===== src/rtl/mux2_rr_arbiter_pkg.sv =====
`default_nettype none
// ============================================================================
//  Module   : mux2_rr_arbiter_pkg
//  Purpose  : Shared definitions for the two-requester round-robin arbiter:
//             default message width and the grant index encoding.
//  Ports    : (package, none)
//  Revision : 1.0  initial release
// ============================================================================
package mux2_rr_arbiter_pkg;

   localparam int unsigned NBITS_DEFAULT = 8;

   // Grant index doubles as the datapath mux select.
   typedef enum logic {
      GRANT_IN0 = 1'b0,
      GRANT_IN1 = 1'b1
   } grant_e;

endpackage
`default_nettype wire


===== src/rtl/mux2_nbit.sv =====
`default_nettype none
// ============================================================================
//  Module   : mux2_nbit
//  Purpose  : Parameterized nbits-wide 2:1 multiplexer.
//  Ports    : in0  - data selected when sel = 0
//             in1  - data selected when sel = 1
//             sel  - select
//             out  - selected data
//  Revision : 1.0  initial release
// ============================================================================
module mux2_nbit
   import mux2_rr_arbiter_pkg::*;
#(
   parameter int unsigned nbits = NBITS_DEFAULT
) (
   input  logic [nbits-1:0] in0,
   input  logic [nbits-1:0] in1,
   input  logic             sel,
   output logic [nbits-1:0] out
);

   assign out = sel ? in1 : in0;

endmodule
`default_nettype wire


===== src/rtl/mux2_rr_arbiter.sv =====
`default_nettype none
// ============================================================================
//  Module   : mux2_rr_arbiter
//  Purpose  : Shares one nbits-wide val/rdy output stream between two
//             requesters using round-robin arbitration. The winner's message
//             passes through a 2:1 mux into a one-entry output register that
//             behaves as a pipe (dequeue and enqueue in the same cycle).
//  Ports    : clk, reset            - clock, async active-high reset
//             in0_val/in0_rdy/in0_msg - requester 0 stream
//             in1_val/in1_rdy/in1_msg - requester 1 stream
//             out_val/out_rdy/out_msg - registered output stream
//             sel                   - current grant index (0 = in0, 1 = in1)
//  Revision : 1.0  initial release
// ============================================================================
module mux2_rr_arbiter
   import mux2_rr_arbiter_pkg::*;
#(
   parameter int unsigned nbits = NBITS_DEFAULT
) (
   input  logic             clk,
   input  logic             reset,
   input  logic             in0_val,
   output logic             in0_rdy,
   input  logic [nbits-1:0] in0_msg,
   input  logic             in1_val,
   output logic             in1_rdy,
   input  logic [nbits-1:0] in1_msg,
   output logic             out_val,
   input  logic             out_rdy,
   output logic [nbits-1:0] out_msg,
   output logic             sel
);

   logic             full_q, full_d;
   grant_e           prio_q, prio_d;
   logic [nbits-1:0] msg_q,  msg_d;

   grant_e           grant_w;
   logic             accept_w;
   logic             xfer_w;
   logic [nbits-1:0] mux_out_w;

   // Room in the output register now, or it drains on this same edge.
   assign accept_w = !full_q || out_rdy;

   always_comb begin
      grant_w = prio_q;
      if (in0_val && !in1_val) begin
         grant_w = GRANT_IN0;
      end else if (in1_val && !in0_val) begin
         grant_w = GRANT_IN1;
      end
   end

   // Ready is gated by reset so nothing is accepted while reset is asserted.
   assign in0_rdy = !reset && accept_w && in0_val && (grant_w == GRANT_IN0);
   assign in1_rdy = !reset && accept_w && in1_val && (grant_w == GRANT_IN1);
   assign xfer_w  = in0_rdy || in1_rdy;

   assign sel     = reset ? GRANT_IN0 : grant_w;
   assign out_val = full_q;
   assign out_msg = msg_q;

   mux2_nbit #(
      .nbits (nbits)
   ) u_mux (
      .in0 (in0_msg),
      .in1 (in1_msg),
      .sel (grant_w),
      .out (mux_out_w)
   );

   always_comb begin
      full_d = full_q;
      prio_d = prio_q;
      msg_d  = msg_q;
      if (xfer_w) begin
         full_d = 1'b1;
         msg_d  = mux_out_w;
         // Favour the requester that just lost.
         prio_d = (grant_w == GRANT_IN0) ? GRANT_IN1 : GRANT_IN0;
      end else if (full_q && out_rdy) begin
         full_d = 1'b0;
      end
   end

   always_ff @(posedge clk or posedge reset) begin
      if (reset) begin
         full_q <= 1'b0;
         prio_q <= GRANT_IN0;
         msg_q  <= '0;
      end else begin
         full_q <= full_d;
         prio_q <= prio_d;
         msg_q  <= msg_d;
      end
   end

endmodule
`default_nettype wire


===== config.mk =====
export PLATFORM = asap7
export DESIGN_NAME = mux2_rr_arbiter
export DESIGN_NICKNAME = d
export VERILOG_FILES = /design/src/rtl/mux2_rr_arbiter_pkg.sv /design/src/rtl/mux2_nbit.sv /design/src/rtl/mux2_rr_arbiter.sv
export SDC_FILE = /design/constraint.sdc
export NUM_CORES = 1
export LEC_CHECK = 0
export ABC_AREA = 1
export BUFFER_PORTS_ARGS = -buffer_cell BUFx2_ASAP7_75t_R
export CORE_AREA = 0.8 0.8 5.7 5.9
export CORNER = BC
export DETAILED_ROUTE_END_ITERATION = 10
export DIE_AREA = 0 0 6.5 6.7
export PLACE_DENSITY = 0.87
export SLEW_MARGIN = 20
export SYNTH_ARGS = -nofsm -noshare
export SYNTH_HDL_FRONTEND = slang
export SYNTH_SLANG_ARGS = --single-unit

===== constraint.sdc =====
# times in ps, capacitances in fF
create_clock -name clk -period 190 [get_ports clk]
set_clock_uncertainty 5 [all_clocks]
set_input_delay 38 -clock clk [delete_from_list [all_inputs] [get_ports clk]]
set_output_delay 38 -clock clk [all_outputs]
set_load 10 [all_outputs]

==> impl_results.md, run 1 <==
- Total power: around 0.35 mW
- Routed wire length on M4: ~19 um
- Endpoints failing setup: 0
- Routed wl M3: between 100 and 150 um
- Pwr Density: around 23000 mW/mm^2
- CTS Buf Count: 3
- Final Cycle Share: 97.1%
- FF+latch count, synth: 10
- Max clock buf depth: 2
- Status: completed
- Final WL: 220 um
- Yosys cell types: 15
- I/O pin count: 33
- Worst EP required: 147 ps
- Hold path startpoint: out_rdy
- Tmin final: approximately 180 ps
- Chip height: ~6.7 um
- CTS clk-pin slew, worst paths: about 14 ps
- Share of cells above drive strength 1: approximately 33%
- Root Buffer: BUFx2
- Critical Path AT: roughly 140 ps
- Final antenna diode count: 0
- Final TNS setup: 0 ps
- WP buf/inv: 1
- Fillers: between 100 and 150
- DRC: 0
- VDD IR max: around 6600 uV
- Pin count of the biggest net entering global routing: 17
- Largest delay share family, worst path: flip-flops
- CP Capture Type: primary output
- Max Fclk: ~5400 MHz
- Syn Inst Count: 87
- Global-route wire length before repair: approximately 390 um
- Crit path cell chain: OAI21x1 > OA211x2 > BUFx6f
- DR pass1 iterations: 3
- Hold_ws: 11.6 ps
- Sequential-to-total area share from yosys stat: 34.8%
- Static Leakage: about 6.6 nW
- Critical path startpoint: prio_q$_DFFE_PP0P_
- Gr ovfl total: 0
- Critical path fanouts, max: 4
- Via density: 5.30
- CP Launch Type: flip-flop
- Final Hold Viols: 0
- Crit Path Class: reg -> out
- Final Max Tran Viols: 0
- Initial Utilization: a little under half
- Cell row count: 18
- Hold Path Class: in -> reg
- Hpwl dp: ~180 um
- Vias in the first global route: slightly above 900
- Worst slew pin tran: 80.4 ps
- Die extent in x: approximately 6.5 um
- Port bufs: 32
- Wl on M2: approximately 71 um
- 1st-iter DRT viols: 7
- Routed via count: 895
- Yosys warning total: 1
- Core ar.: between 20 and 25 um^2
- Slowest cell on the critical path: DFFASRHQNx1
- Synthesized cell area: roughly 11 um^2
- Area Growth Syn to Fin: 38.8%
- R2R Path Start: prio_q$_DFFE_PP0P_
- Layout Nets: approximately 160
- Total GRT Usage: approximately 7%
- Synthesized area per cell: roughly 0.13 um^2
- Routed Antenna Nets: 0
- Die area: about 44 um^2
- Worst path max stage delay: slightly below 50 ps
- Drt wl/cell: approximately 1.3 um
- Slew HR: 74.9%
- RSZ-0062 raised after global routing: no
- CTS tree: done
- CTS H-Tree Depth: 1
- Max_cap viols: 0
- CTS Sinks: 10
- GPL Wtd Cong: between 0.5 and 0.6
- Clock latency on the worst-skew pair: between 20 and 30 ps
- Fin util: 64.0%
==> power by group <==
part           leakage [nW]  internal [mW]  switching (mW)
logic                  5.34         0.0595           0.146
registers              1.16         0.0931         0.00729
clock network         0.130         0.0213          0.0261
total                  6.63          0.174           0.179
==> Yosys cell counts <==
cell type | number | area [um^2]
AOI21x1 | 2 | 0.233
BUFx4f | 1 | 0.117
BUFx3 | 1 | 0.0875
AO21x1 | 1 | 0.0875
NAND2x1 | 16 | 1.40
NOR3x1 | 8 | 1.28
INVx1 | 20 | 0.875
TIEHIx1 | 1 | 0.0437
INVx2 | 2 | 0.117
OA211x2 | 1 | 0.117
BUFx6f | 1 | 0.146
NOR2x1 | 2 | 0.175
DFFASRHQNx1 | 10 | 3.79
OAI21x1 | 20 | 2.33
AND3x1 | 1 | 0.0875
==> cells in the final DEF (no fill, tap or decap), drive strengths merged <==
cell	count
AND3	1
AO21	1
AOI21	2
BUF	40
DFFASRHQN	10
INV	22
NAND2	16
NOR2	2
NOR3	8
OA211	1
OAI21	20
TIEHI	10
==> timing repair <==
| action | 4_1_cts | 5_1_grt |
|---|---|---|
| gates resized for setup | 2 | 5 |
| pin swaps | 1 | 1 |
| hold buffers | 0 | 0 |
| setup buffers | 1 | 0 |
| setup endpoints to repair | 3 | 2 |
==> logic make-up after synthesis <==
| group | share of synthesized area [%] |
|---|---|
| flip-flops | 34.8 |
| AND/OR/NAND/NOR | 27.0 |
| buffers and inverters | 12.3 |
| AO/OA/AOI/OAI | 25.4 |
| other | 0.402 |
==> flip-flops by register name, indices dropped and copies added, names as in the netlist <==
| register | flops |
|---|---|
| out_msg | 8 |
| out_val | 1 |
| prio_q | 1 |
==> per-layer routing <==
metal	global-route usage, %	vias to the layer above	part of all wire, %
M7	0	-	0
M6	0	0	0
M2	14.5	463	32
M1	-	351	-
M3	14.4	60	52
M4	2.74	21	8.6
M5	2.59	0	6.4
==> final cells by class <==
| type | count | area, um^2 | share of cell area [%] |
|---|---|---|---|
| clock buffer | 3 | 0.219 | 1.45 |
| inverter | 22 | 1.01 | 6.65 |
| multi-input combinational | 51 | 5.72 | 37.8 |
| sequential | 10 | 3.79 | 25.1 |
| tap | 36 | 1.05 | 6.94 |
| tie | 10 | 0.437 | 2.89 |
| timing repair buffer | 37 | 2.90 | 19.2 |
==> path summary, 6_finish.rpt <==
check | to | slack (ps) | cells past startpoint
setup reg to reg | out_msg[2]$_DFFE_PP0P_ | 26 | 6
hold / removal | out_val$_DFFE_PP0P_ | 12 | 2
max in group asynchronous | out_msg[2]$_DFFE_PP0P_ | 146 | 3
setup / recovery | sel | 5 | 3
hold reg to reg | out_msg[0]$_DFFE_PP0P_ | 44 | 3
min in group asynchronous | out_msg[3]$_DFFE_PP0P_ | 19 | 3
==> worst reg2reg max path, stage delays in order (launching register included) <==
cell and delay [ps]:
DFFASRHQNx1 49, INVx2 14, AOI21x1 11, BUFx3 31, OAI21x1 20, NAND2x1 10
OAI21x1 10
==> per-stage QoR <==
| step | cell area [um^2] | cells | worst slack [ps] |
|---|---|---|---|
| 2_1_floorplan | 11.3 | 96 | 17.4 |
| 3_3_place_gp | 14.7 | 165 | 17.5 |
| 3_5_place_dp | 14.7 | 165 | 15.5 |
| 4_1_cts | 15.0 | 169 | 1.77 |
| 5_1_grt | 15.1 | 169 | 0.906 |
| 6_report | 15.1 | 169 | 5.46 |
Power figures use the tool's default switching activity.
==> run 2: changes to the inputs <==
CORE_AREA = 0.8 0.8 6.2 6.4   (was 0.8 0.8 5.7 5.9)
DIE_AREA = 0 0 7 7.2   (was 0 0 6.5 6.7)
PLACE_DENSITY = 0.65   (was 0.87)
==> impl_results.md, run 2 (synthesis results as in run 1) <==
- Status: completed
- Endpoints failing setup: 0
- Final TNS setup: 0 ps
- Largest register FFs: 8
- Fillers: roughly 180
- P_sw: 0.178 mW
- VDD IR max: a little under 10000 uV
- Final Cycle Share: between 90% and 100%
- Crit path cell chain: OAI21x1 > OA211x2 > BUFx6f
- GPL Wtd Cong: around 0.46
- WHS Path Cells: 2
- Slew HR: 74.9%
- Cell row count: 20
- Die extent in x: roughly 7 um
- R2R Setup Slk: 32 ps
- CTS tree: done
- Hold_ws: around 12 ps
- Max clock buf depth: 2
- Initial Utilization: between 30% and 40%
- WP buf/inv: 1
- Dpl ws: between 10 and 15 ps
- Hold Path Class: in -> reg
- Final Hold Viols: 0
- Clock share of power: 13.4%
- Total GRT Usage: ~5.4%
- Sw Ratio: about half
- Most frequent cells in the layout: BUFx2 (33), OAI21x1 (20), INVx1 (19)
- Port bufs: 32
- Seq. cell area: 3.79 um^2
- Via density: about 5
- Hold path startpoint: out_rdy
- Max_cap viols: 0
- Largest delay share family, worst path: flip-flops
- Die area: ~50 um^2
- 1st-iter DRT viols: 8
- CTS clk-pin slew, worst paths: around 13 ps
- Tmin final: about 190 ps
- Core ar.: 28.9 um^2
- Global-route wire length before repair: 341 um
- Chip height: 7.20 um
- DRC: 0
- R2R Path Start: prio_q$_DFFE_PP0P_
- Final Max Tran Viols: 0
- Reg2reg end: out_msg[3]$_DFFE_PP0P_
- Hpwl dp: roughly 170 um
- CP Launch Type: flip-flop
- CTS Buf Count: 3
- I/O pin count: 33
- Gr ovfl total: 0
- Final antenna diode count: 0
- Final WL: roughly 200 um
- Crit Path Class: reg -> out
- Hold Crit Endpoint: out_val$_DFFE_PP0P_
- Worst slew pin tran: 80.4 ps
- Max Fclk: ~5400 MHz
- Routed via count: approximately 860
- CTS H-Tree Depth: 1
- Routed Antenna Nets: 0
- CTS Sinks: 10
- Multi-input logic area: 5.72 um^2
- Pin count of the biggest net entering global routing: 17
- Root Buffer: BUFx2
- Area Growth Syn to Fin: 40.6%
- Clock latency on the worst-skew pair: 28 ps
- Most common cell after layout, fill and taps aside: BUFx2
- Reg power frac: ~28%
- Worst path max stage delay: around 49 ps
- Pwr Density: roughly 23000 mW/mm^2
- Layout Nets: between 150 and 200
- CTS Hold Bufs: 0
- Share of cells above drive strength 1: between 30% and 40%
- Critical path fanouts, max: 4
- Critical Path AT: roughly 140 ps
- Logic pwr share: between 50 and 60%
- Cells on worst reg2reg path: 5
- Setup ws final: slightly below 5 ps
- Static Leakage: approximately 6.7 nW
- Vias in the first global route: around 900
- DR pass1 iterations: 3
- Slowest cell on the critical path: DFFASRHQNx1
- RSZ-0062 raised after global routing: no
- Fin area: between 15 and 20 um^2
- Internal: between 0.15 and 0.2 mW
- Worst EP required: between 100 and 150 ps
- Drt wl/cell: 1.18 um
- CP Capture Type: primary output
- Cell Area, Placed: about 15 um^2
## run 2: power groups by stage
stage	registers, mW	logic, mW	clock network (mW)
2_1_floorplan	0.102	0.162	0
3_3_place_gp	0.102	0.202	0
3_5_place_dp	0.102	0.203	0
4_1_cts	0.100	0.206	0.0491
5_1_grt	0.101	0.214	0.0513
6_report	0.100	0.206	0.0473
## run 2: worst register-to-register path, stage delays in order (launching register included)
cell	delay [ps]
DFFASRHQNx1	49
INVx2	14
AOI21x1	12
OAI21x1	40
NAND2x1	16
OAI21x1	8
## run 2: metal layers
layer | up-vias | wire [um] | part of all wire, % | GRT usage (%)
M3 | 42 | 104 | 51 | 11.1
M2 | 444 | 67 | 33 | 9.67
M1 | 351 | - | - | -
M5 | 0 | 18 | 8.8 | 3.39
M4 | 24 | 15 | 7.3 | 2.39
M6 | 0 | 0 | 0 | 0
M7 | - | 0 | 0 | 0
## run 2: repair_timing
item,4_1_cts,5_1_grt
gates resized for setup,2,3
pin swaps,1,1
setup buffers,1,0
endpoints found under the setup margin,2,2
## run 2: how the worst max path moves through the flow
| stage | startpoint | endpoint | slack [ps] | depth (start not counted) |
|---|---|---|---|---|
| after floorplan | reset | in1_rdy | 17 | 4 |
| after global routing | prio_q$_DFFE_PP0P_ | sel | 0.6 | 3 |
| after global placement | reset | in1_rdy | 16 | 6 |
| final | prio_q$_DFFE_PP0P_ | sel | 5 | 3 |
| after detailed placement | reset | in1_rdy | 13 | 6 |
| after CTS | out_val$_DFFE_PP0P_ | in1_rdy | 0.6 | 4 |
## run 2: through the flow
step	utilization [%]	std cells	total power [mW]
floorplan	-	96	0.263
global placement	51.6	169	0.304
detailed placement	51.6	169	0.306
CTS	52.8	173	0.356
global route	53.0	173	0.367
finish	53.0	173	0.353
## run 2: cell type report
type                       count  area share, %
inverter                      22           6.57
tap                           40           7.62
multi-input combinational     51           37.3
timing repair buffer          37           19.4
sequential                    10           24.8
clock buffer                   3           1.43
tie                           10           2.86
==> run 3: changes to the inputs <==
PLACE_DENSITY = 0.68   (was 0.65)
REMOVE_ABC_BUFFERS = 1   (was not set)
clock period = 150 ps   (was 190 ps; I/O delays follow)
==> impl_results.md, run 3 (synthesis results as in run 1) <==
- R2R Setup Slk: -19 ps
- Layout Nets: between 150 and 200
- Cells on worst reg2reg path: 8
- GPL Wtd Cong: about 0.47
- WHS Path Cells: 2
- Share of cells above drive strength 1: a little over two fifths
- Wl on M2: between 70 and 80 um
- CTS Buf Count: 3
- Final Hold Viols: 0
- Slew HR: roughly nine tenths
- Vias in the first global route: between 900 and 1000
- Global-route wire length before repair: between 300 and 400 um
- Cell row count: 20
- Clock latency on the worst-skew pair: 28 ps
- Chip height: roughly 7.2 um
- Final Max Tran Viols: 0
- Core ar.: 28.9 um^2
- RSZ-0062 raised after global routing: yes
- Drt wl/cell: ~1.1 um
- Area Growth Syn to Fin: 60.9%
- Final antenna diode count: 0
- Endpoints failing setup: 13
- Fin util: between 60% and 70%
- Routed Antenna Nets: 0
- Worst slew pin tran: 34.7 ps
- Crit Path Class: reg -> out
- Hpwl dp: approximately 180 um
- Hold Crit Endpoint: out_val$_DFFE_PP0P_
- Crit path cell chain: BUFx3 > INVx2 > OA211x2 > BUFx6f
- CP Capture Type: primary output
- Pwr Density: about 28000 mW/mm^2
- Max clock buf depth: 2
- Final WL: between 200 and 250 um
- Port bufs: 32
- Worst EP required: ~120 ps
- Routed wl M3: approximately 100 um
- Critical path fanouts, max: 3
- Hold Path Class: in -> reg
- Slowest cell on the critical path: DFFASRHQNx1
- Root Buffer: BUFx2
- Max Fclk: 5880 MHz
- Total GRT Usage: 5.86%
- Cell Area, Placed: about 16 um^2
- DR top layer: M5
- Gr ovfl total: 0
- Status: finished with violations
- Failing checks: setup timing
- CTS Sinks: 10
- VDD IR max: ~11000 uV
- Critical Path AT: approximately 140 ps
- CP Launch Type: flip-flop
- Reg2reg end: out_msg[1]$_DFFE_PP0P_
- I/O pin count: 33
- Tmin final: ~170 ps
- CTS H-Tree Depth: 1
- Setup ws final: -20.1 ps
- Final TNS setup: -224 ps
- Hold path startpoint: out_rdy
- Most frequent cells in the layout: BUFx2 (27), OAI21x1 (20), INVx1 (19)
- Worst path max stage delay: approximately 44 ps
- Via density: about 4.6
- Pin count of the biggest net entering global routing: 11
- Initial Utilization: between 30% and 40%
- CTS tree: done
- Max_cap viols: 0
- 1st-iter DRT viols: 1
- Die area: 50.4 um^2
- Routed wire length on M4: between 20 and 25 um
- Routed via count: 871
- DRC: 0
- DR pass1 iterations: 2
- CTS Hold Bufs: 0
- R2R Path Start: prio_q$_DFFE_PP0P_
- Fin area: 17.5 um^2
- Largest register FFs: 8
- Critical path startpoint: prio_q$_DFFE_PP0P_
- Final Cycle Share: 113%
- CTS clk-pin slew, worst paths: 13 ps
- Most common cell after layout, fill and taps aside: BUFx2
- Die extent in x: ~7 um
- Static Leakage: around 8.9 nW
-- run 3: cell types whose count changed in the layout (fill, tap and decap cells not counted), sizes merged --
cell  previous run  this run
BUF             40        55
-- run 3: layout make-up --
cell class	count	area, um^2
Fill cell	167	11.3
Multi-Input combinational cell	51	6.07
Timing Repair Buffer	52	4.84
Sequential cell	10	3.79
Tap cell	40	1.17
Inverter	22	1.01
Tie cell	10	0.437
Clock buffer	3	0.219
-- run 3: worst max-delay path, delay by kind of cell (launching register included) --
kind / cells / cell delay, ps
DFF: 1 / 44
buffers and inverters: 3 / 39
AOI/OAI and AO/OA: 1 / 23
-- run 3: through the flow --
step / setup slack [ps] / power (mW) / hold slack [ps] / instances
floorplan: -53.8 / 0.329 / 20.7 / 93
global placement: -2.96 / 0.401 / 35.1 / 180
detailed placement: -3.57 / 0.404 / 35.4 / 180
CTS: -23.6 / 0.470 / 3.69 / 184
global route: -24.9 / 0.518 / 3.26 / 188
finish: -20.1 / 0.499 / 3.60 / 188
-- run 3: worst max-delay path by stage --
stage | to | depth (start not counted)
floorplan | out_msg[0]$_DFFE_PP0P_ | 5
global placement | sel | 5
detailed placement | sel | 5
CTS | sel | 3
global route | in0_rdy | 4
finish | sel | 4
-- run 3: timing repair --
action | CTS | global route
setup buffers | 1 | 4
gates resized for setup | 12 | 15
endpoints found under the setup margin | 4 | 11
pin swaps | 2 | 4
-- run 3: per-layer routing --
| layer | up-vias | track usage [%] |
|---|---|---|
| M2 | 420 | 11.9 |
| M7 | - | 0 |
| M6 | 0 | 0 |
| M5 | 0 | 2.61 |
| M1 | 381 | - |
| M3 | 52 | 11.4 |
| M4 | 18 | 2.97 |
-- run 3: power breakdown --
part	switching [mW]	leakage (nW)	internal [mW]
sequential	0.00831	1.16	0.118
combinational	0.200	7.64	0.115
clock	0.0313	0.130	0.0269
